<file path="config.mk">
export PLATFORM = asap7
export DESIGN_NAME = next_pc_stage
export DESIGN_NICKNAME = d
export VERILOG_FILES = /design/src/rtl/next_pc_stage_pkg.sv /design/src/rtl/next_pc_stage_redirect_select.sv /design/src/rtl/next_pc_stage.sv
export SDC_FILE = /design/constraint.sdc
export NUM_CORES = 1
export LEC_CHECK = 0
export ABC_AREA = 1
export BUFFER_PORTS_ARGS = -buffer_cell BUFx2_ASAP7_75t_R
export CELL_PAD_IN_SITES_DETAIL_PLACEMENT = 2
export CELL_PAD_IN_SITES_GLOBAL_PLACEMENT = 2
export CORE_MARGIN = 2.5
export CORE_UTILIZATION = 30
export CORNER = WC
export DETAILED_ROUTE_END_ITERATION = 16
export PLACE_DENSITY = 0.82
export SYNTH_ARGS = -nofsm -noshare
export SYNTH_HDL_FRONTEND = slang
export SYNTH_SLANG_ARGS = --single-unit
</file>
<file path="constraint.sdc">
# times in ps, capacitances in fF
create_clock -name clk -period 690 [get_ports clk]
set_input_delay 172.5 -clock clk [delete_from_list [all_inputs] [get_ports clk]]
set_output_delay 172.5 -clock clk [all_outputs]
set_load 2 [all_outputs]
</file>
<file path="src/rtl/next_pc_stage_pkg.sv">
// FetchUnitTypes: shared fetch front-end types, constants and PC helpers.
package FetchUnitTypes;
    localparam int PC_PATH_WIDTH = 32;
    localparam int FETCH_GROUP_LANES = 2;
    localparam int INSN_BYTE_OFFSET = 2;
    localparam int FETCH_GROUP_BYTES = FETCH_GROUP_LANES * 4;

    typedef logic [PC_PATH_WIDTH-1:0] PC_Path;

    typedef enum logic [1:0] {NP_RESET, NP_WAIT, NP_RUN, NP_PEND} NextPCStateType;

    // Clears the in-group byte offset; fetchWidth lanes of 4-byte instructions per group.
    function automatic logic [63:0] ToGroupBase(input logic [63:0] pc, input int fetchWidth);
        return pc & ~((64'(fetchWidth) << INSN_BYTE_OFFSET) - 64'd1);
    endfunction
endpackage

</file>
<file path="src/rtl/next_pc_stage_redirect_select.sv">
// np_redirect_select: picks the lowest predicted-taken lane and its BTB or RAS target.
module np_redirect_select #(
    parameter int FETCH_WIDTH = 2,
    parameter int PC_WIDTH = 32
) (
    input  logic [FETCH_WIDTH-1:0]          fsValid,
    input  logic [FETCH_WIDTH-1:0]          fsBtbHit,
    input  logic [FETCH_WIDTH-1:0]          fsBrPredTaken,
    input  logic [FETCH_WIDTH-1:0]          fsRasPop,
    input  logic [FETCH_WIDTH*PC_WIDTH-1:0] fsBtbOut,
    input  logic [FETCH_WIDTH*PC_WIDTH-1:0] fsRasOut,
    output logic                            redirValid,
    output logic [PC_WIDTH-1:0]             redirTarget
);
    logic [FETCH_WIDTH-1:0] taken;

    assign taken = fsValid & fsBtbHit & fsBrPredTaken;

    // Scan from the top lane down so the lowest taken lane is written last and wins.
    always_comb begin
        redirValid = 1'b0;
        redirTarget = '0;
        for (int i = FETCH_WIDTH - 1; i >= 0; i--) begin
            if (taken[i]) begin
                redirValid = 1'b1;
                redirTarget = fsRasPop[i] ? fsRasOut[i*PC_WIDTH +: PC_WIDTH] : fsBtbOut[i*PC_WIDTH +: PC_WIDTH];
            end
        end
    end
endmodule

</file>
<file path="src/rtl/next_pc_stage.sv">
// next_pc_stage: owns the fetch PC, presents aligned fetch groups and chooses the next PC
// by recovery > pending redirect > fetch-stage prediction > sequential.
module next_pc_stage
    import FetchUnitTypes::*;
#(
    parameter int FETCH_WIDTH = 2,
    parameter int PC_WIDTH = 32,
    parameter logic [PC_WIDTH-1:0] RESET_PC = 32'h0000_1000
) (
    input  logic                            clk,
    input  logic                            rst,
    input  logic                            rstStart,
    input  logic                            stall,
    input  logic                            recoveryValid,
    input  logic [PC_WIDTH-1:0]             recoveryPC,
    input  logic [FETCH_WIDTH-1:0]          fsValid,
    input  logic [FETCH_WIDTH-1:0]          fsBtbHit,
    input  logic [FETCH_WIDTH*PC_WIDTH-1:0] fsBtbOut,
    input  logic [FETCH_WIDTH-1:0]          fsBrPredTaken,
    input  logic [FETCH_WIDTH-1:0]          fsRasPop,
    input  logic [FETCH_WIDTH*PC_WIDTH-1:0] fsRasOut,
    output logic [PC_WIDTH-1:0]             npPC,
    output logic [FETCH_WIDTH*PC_WIDTH-1:0] npLanePC,
    output logic [FETCH_WIDTH-1:0]          npValid,
    output logic                            npSquash
);
    NextPCStateType state, nextState;
    logic [PC_WIDTH-1:0] pcReg, nextPC, pendPC, nextPendPC;
    logic [PC_WIDTH-1:0] pcBase, seqPC, laneOffset, redirTarget;
    logic pendValid, nextPendValid, redirValid, active;

    np_redirect_select #(.FETCH_WIDTH(FETCH_WIDTH), .PC_WIDTH(PC_WIDTH)) redirectSelect (
        .fsValid(fsValid),
        .fsBtbHit(fsBtbHit),
        .fsBrPredTaken(fsBrPredTaken),
        .fsRasPop(fsRasPop),
        .fsBtbOut(fsBtbOut),
        .fsRasOut(fsRasOut),
        .redirValid(redirValid),
        .redirTarget(redirTarget)
    );

    assign active = state == NP_RUN || state == NP_PEND;
    assign pcBase = PC_WIDTH'(ToGroupBase(64'(pcReg), FETCH_WIDTH));
    assign seqPC = pcBase + PC_WIDTH'(FETCH_WIDTH * 4);
    assign laneOffset = (pcReg >> INSN_BYTE_OFFSET) & PC_WIDTH'(FETCH_WIDTH - 1);
    assign npPC = pcReg;

    // Lanes before the entry offset of an unaligned target are not part of the path.
    for (genvar k = 0; k < FETCH_WIDTH; k++) begin : gLane
        assign npValid[k] = active && !npSquash && laneOffset <= PC_WIDTH'(k);
        assign npLanePC[k*PC_WIDTH +: PC_WIDTH] = pcBase + PC_WIDTH'(4 * k);
    end

    always_comb begin
        nextState = state;
        nextPC = pcReg;
        nextPendPC = pendPC;
        nextPendValid = pendValid;
        npSquash = 1'b0;
        if (state == NP_RESET) begin
            nextState = NP_WAIT;
        end else if (state == NP_WAIT) begin
            nextState = rstStart ? NP_WAIT : NP_RUN;
        end else if (recoveryValid) begin
            nextState = NP_RUN;
            nextPC = recoveryPC;
            nextPendValid = 1'b0;
            npSquash = 1'b1;
        end else if (!stall) begin
            nextState = NP_RUN;
            nextPC = pendValid ? pendPC : redirValid ? redirTarget : seqPC;
            nextPendValid = 1'b0;
            npSquash = pendValid || redirValid;
        end else if (redirValid && !pendValid) begin
            // Stalled redirect is parked; later redirects are ignored until it drains.
            nextState = NP_PEND;
            nextPendPC = redirTarget;
            nextPendValid = 1'b1;
        end
    end

    always_ff @(posedge clk or posedge rst) begin
        if (rst) begin
            state <= NP_RESET;
            pcReg <= RESET_PC;
            pendValid <= 1'b0;
            pendPC <= '0;
        end else begin
            state <= nextState;
            pcReg <= nextPC;
            pendValid <= nextPendValid;
            pendPC <= nextPendPC;
        end
    end
endmodule
</file>
==> reports/metrics.cfg, run 1 <==
[sta]
slew_violations = 0
period_minus_slack_ps = 632
period_share_pct = 91.5
fmax_mhz = 1580
fin_setup_tns_ps = 0
rsz0062_at_grt = false
tightest_slew_ps = 236
skew_ps = 6.00
setup_violations = 0
finalWorstSetupSlack_ps = 58.3
hold_viol = 0
relSlewSlack_pct = 26.3

[die]
std_cell_rows = 64
die_h_um = 22.7
core_sq_um = 305
die_w_um = 22.7
dieArea_sq_um = 517
start_util_pct = 30.9
io_pins = 272

[synth]
ys_warn_count = 1
synth.cell_area_sq_um = 94.3
synth.avg_cell_area_sq_um = 0.115
ys_ff_latch = 67
syn_inst = 820
ys_seq_area_share_pct = 26.9
ys_types = 33

[clock_tree]
cts-root-buf = BUFx4
cts_made_buffers = 9
cts_tree = built
cts_max_level = 3
clkLatencyLatePin_ps = 92
cts_setup_buffers = 0
cts.sinks = 67
clk_pin_slew_ps = 33
cts_resized = 0
hold_buffers = 0
clockBufferDepth = 2

[placed_design]
port_buffers = 265
place_congestion = 0.552
dp_slack_ps = 54.5
dp_hpwl_mm = 2.83

[drt]
wl_per_cell_um = 2.75
drt-initial-drc-count = 82
viasPerCell = 6.57
routed_wl_mm = 3.31
routed-via-count = 7903
antenna_left = 0
drc = 0
dr.pass1.iters = 4

[critical_path]
crit_required_ps = 518
cp-end-kind = primary output
start_kind = primary input
critical_path_class = primary input to primary output
critPathArrivalTime_ps = 459
crit_fanout = 4

[power]
powerDensity_nw_per_um2 = 2850
leakagePower_nw = 1120
ir_drop_mv = 0.726

[global_route]
grt_pass1_wl_mm = 4.79
gr-total-overflow = 0
track_usage_pct = 7.59
grt_pass1_vias = 7816
grt_max_degree = 54

[layout]
num-nets-final = 1244
fill_cells = 2043
drive_gt1_share_pct = 42.7
num_antenna_cells = 0
synthToLayoutAreaGrowth_pct = 21.7

[worst_hold_path]
hp-class = register to register

[run]
maxCapViolations = 0

[status]
outcome = finished clean

==> per-stage QoR <==
stage / hold WS, ps / instances / utilization (%) / area, sq um / power [mW]
5_1_grt: 87.5 / 1203 / 37.6 / 115 / 0.342
3_5_place_dp: 84.0 / 1188 / 37.1 / 113 / 0.273
2_1_floorplan: 80.3 / 891 / - / 97.4 / 0.235
3_3_place_gp: 84.0 / 1188 / 37.1 / 113 / 0.271
6_report: 83.2 / 1203 / 37.6 / 115 / 0.328
4_1_cts: 83.8 / 1203 / 37.6 / 115 / 0.331
==> cell families after synthesis <==
kind of cell / count (synthesis) / share of synthesized area (%)
DFF: 67 / 26.9
xor gates and xnor gates: 9 / 1.53
and+or+nand+nor: 258 / 25.3
buffers and inverters: 193 / 12.9
AOI/OAI and AO/OA: 291 / 33.2
other: 2 / 0.0928
==> worst paths after layout <==
| check | slack [ps] | cells past startpoint | from | endpoint |
|---|---|---|---|---|
| setup / recovery | 58 | 9 | fsBrPredTaken[1] | npValid[0] |
| hold / removal | 83 | 1 | npPC[0] | npPC[0] |
| setup reg to reg | 219 | 8 | npPC[3] | npPC[28] |
| hold reg to reg | 83 | 1 | npPC[0] | npPC[0] |
| max in group asynchronous | 427 | 3 | rst | npPC[1] |
| min in group asynchronous | 107 | 2 | rst | npPC[22] |
==> synth_stat cells <==
library cell | n | share of area, %
BUFx2 | 98 | 7.6
NAND2x1 | 96 | 8.9
AO21x1 | 94 | 8.7
INVx1 | 77 | 3.6
AND2x2 | 73 | 6.8
DFFASRHQNx1 | 67 | 27
OA21x2 | 59 | 6.4
OAI21x1 | 58 | 7.2
NOR2x1 | 55 | 5.1
AOI21x1 | 46 | 5.7
AOI22x1 | 30 | 4.6
BUFx3 | 9 | 0.84
XOR2x2 | 9 | 1.5
AND3x1 | 8 | 0.74
AND4x1 | 6 | 0.65
NOR2x2 | 5 | 0.77
NAND3x1 | 4 | 0.68
BUFx6f | 3 | 0.46
NAND2x2 | 3 | 0.46
AO22x1 | 2 | 0.28
INVx2 | 2 | 0.12
INVx3 | 2 | 0.15
NOR3x1 | 2 | 0.34
OR2x2 | 2 | 0.19
OR3x1 | 2 | 0.19
AND2x4 | 1 | 0.15
AOI221x1 | 1 | 0.22
BUFx4f | 1 | 0.12
INVx4 | 1 | 0.093
NAND3x2 | 1 | 0.31
OA211x2 | 1 | 0.12
TIEHIx1 | 1 | 0.046
TIELOx1 | 1 | 0.046
==> report_power, final <==
group / switching (mW) / internal (mW) / total, mW
clock network: 0.0322 / 0.0263 / 0.0586
registers: 0.0156 / 0.0987 / 0.115
logic: 0.0819 / 0.0716 / 0.154
total: 0.130 / 0.197 / 0.328
==> routing by layer <==
metal  GRT usage, %  vias to the layer above  wire (um)
M6                0                        0          0
M7                0                        -          0
M4             7.04                      120        621
M5             3.13                        6        210
M1                -                     3050          -
M2             15.3                     4276       1200
M3             12.5                      451       1280
==> cell type report <==
cell class / count / area (sq um) / share of cell area [%]
Clock buffer: 13 / 1.31 / 1.14
Clock inverter: 2 / 0.146 / 0.127
Inverter: 82 / 3.79 / 3.30
Multi-Input combinational cell: 558 / 56.6 / 49.3
Sequential cell: 67 / 25.4 / 22.1
Tap cell: 128 / 3.73 / 3.25
Tie cell: 73 / 3.19 / 2.78
Timing Repair Buffer: 280 / 20.6 / 17.9
==> registers in the layout (all words and copies together) (netlist names) <==
name       count
state          2
npPC          32
pendPC        32
pendValid      1
==> worst max-delay path, cell delays in order <==
cell	delay, ps
BUFx2	25
NAND3x1	50
NAND2x2	39
NOR2x2	27
NAND2x2	24
AND2x4	40
NOR2x2	16
AND2x2	32
BUFx2	31
==> cell usage in the layout, fill, tap and decap left out, drive strengths merged <==
master     count
BUF          293
NAND2         99
AO21          94
INV           84
AND2          74
TIEHI         68
DFFASRHQN     67
NOR2          60
OA21          59
OAI21         58
AOI21         46
AOI22         30
XOR2           9
AND3           8
AND4           6
TIELO          5
NAND3          5
AO22           2
OR2            2
NOR3           2
OR3            2
OA211          1
AOI221         1
No activity file was read; power rests on OpenSTA's default activity.
==> run 2: changes to the inputs <==
- clock period: 690 -> 770 ps (I/O delays scaled with it)
==> run 2 against run 1 <==
Net effect:
- core utilization up 0.14 points
- combinational power down 10%
- cell area up 0.38%
- clock power down 2%
- first-iteration DRC count up 91%
- global-route usage up 0.064 points
- largest power group unchanged
==> reports/metrics.cfg, run 2 (same netlist as run 1, synthesis figures left out) <==
[sta]
slew_violations = 0
fin_setup_tns_ps = 0
period_minus_slack_ps = 684
rsz0062_at_grt = false
tightest_slew_ps = 221
finalWorstSetupSlack_ps = 86.1
fmax_mhz = 1460
hold_viol = 0
setup_violations = 0
skew_ps = 6.21
relSlewSlack_pct = 30.9
period_share_pct = 88.8

[status]
outcome = finished clean

[placed_design]
port_buffers = 265
dp_hpwl_mm = 2.83
dp_slack_ps = 81.2
place_inst = 1188
place_congestion = 0.554

[power]
comb_power_share_pct = 46.4
seqPwrFrac_pct = 34.3
leakagePower_nw = 1120
clkPwrFrac_pct = 19.3
ir_drop_mv = 0.900
swShare_pct = 40.6
internal_power_mw = 0.176
powerDensity_nw_per_um2 = 2590
switchingPower_mw = 0.121

[clock_tree]
cts_setup_buffers = 0
cts_resized = 0
clockBufferDepth = 2
cts_max_level = 3
cts_made_buffers = 9
clkLatencyLatePin_ps = 94
clk_pin_slew_ps = 38
cts.sinks = 67
hold_buffers = 0
cts-root-buf = BUFx4
cts_tree = built

[layout]
drive_gt1_share_pct = 42.8
num-nets-final = 1244
layout_commonest_cell = BUFx2
num_antenna_cells = 0
mostFrequentLayoutCells = BUFx2 (274), NAND2x1 (96), AO21x1 (93)
final_cell_count_no_fill = 1204
synthToLayoutAreaGrowth_pct = 22.2

[critical_path]
cp-end-kind = primary output
path_buf_inv = 2
critPathMaxStageDelay_ps = 46
critPathArrivalTime_ps = 491
slowest_stage = NAND2x2
crit_fanout = 10
critical_path_class = primary input to primary output
start_kind = primary input
critPathTopFamily = simple AND/OR/NAND/NOR gates
crit_required_ps = 578
cp_cell_sequence = BUFx2 > NAND3x2 > NAND2x2 > NOR2x2 > NAND2x2 > AND2x4 > NOR2x2 > AND2x2 > BUFx2

[run]
maxCapViolations = 0

[drt]
drt-initial-drc-count = 157
wl_per_cell_um = 2.76
antenna_left = 0
drc = 0
dr.pass1.iters = 4
routed_wl_mm = 3.32
viasPerCell = 6.61
routed-via-count = 7959

[die]
io_pins = 272
dieArea_sq_um = 517
std_cell_rows = 64
die_h_um = 22.7
start_util_pct = 30.9
core_sq_um = 305
die_w_um = 22.7

[global_route]
grt_pass1_wl_mm = 4.85
grt_max_degree = 54
track_usage_pct = 7.66
gr-total-overflow = 0
grt_pass1_vias = 7815

[worst_hold_path]
hp-class = register to register

-- run 2: cell types whose count changed in the layout (fill, tap and decap cells not counted), sizes merged --
cell     previous run  this run
BUF               293       290
CKINVDC             0         1
INV                84        87
-- run 2: final cells by class --
cell class / count / area [sq um]
clock buffers: 10 / 1.09
clock inverters: 6 / 0.787
fillers: 2038 / 190
inverters: 82 / 3.79
multi-input cells: 558 / 56.6
flip-flops and latches: 67 / 25.4
well taps: 128 / 3.73
tie cells: 73 / 3.19
repair buffers: 280 / 20.6
-- run 2: per-layer routing --
layer / track usage, % / wire (um) / vias to the layer above / part of all wire [%]
M1: - / - / 3051 / -
M3: 12.5 / 1260 / 470 / 38
M6: 0 / 0 / 0 / 0
M5: 3.10 / 226 / 0 / 6.8
M2: 15.3 / 1200 / 4308 / 36
M7: 0 / 0 / - / 0
M4: 7.32 / 635 / 130 / 19
-- run 2: worst paths after layout --
kind | from | end | slack [ps] | cells past startpoint
worst max-delay path | fsValid[0] | npValid[0] | 86 | 9
worst min-delay path | npPC[1] | npPC[1] | 83 | 1
worst max register to register | npPC[3] | npPC[28] | 300 | 8
worst min register to register | npPC[1] | npPC[1] | 83 | 1
max in group asynchronous | rst | pendPC[0] | 486 | 3
min in group asynchronous | rst | npPC[21] | 126 | 2
-- run 2: power by group through the flow --
stage          clock [mW]  sequential [mW]  combinational, mW
6_report           0.0576            0.102              0.138
5_1_grt            0.0610            0.104              0.147
4_1_cts            0.0589            0.103              0.141
3_5_place_dp            0            0.104              0.140
3_3_place_gp            0            0.104              0.138
2_1_floorplan           0            0.102              0.109
-- run 2: through the flow --
step                      hold slack, ps  instance area (sq um)  utilization (%)  total power, mW
after floorplan                     80.3                   97.4                -            0.211
after global placement              83.6                    113             37.1            0.243
after detailed placement            84.2                    113             37.1            0.245
after CTS                           83.6                    115             37.8            0.302
after global routing                87.2                    115             37.8            0.312
final                               83.2                    115             37.8            0.298
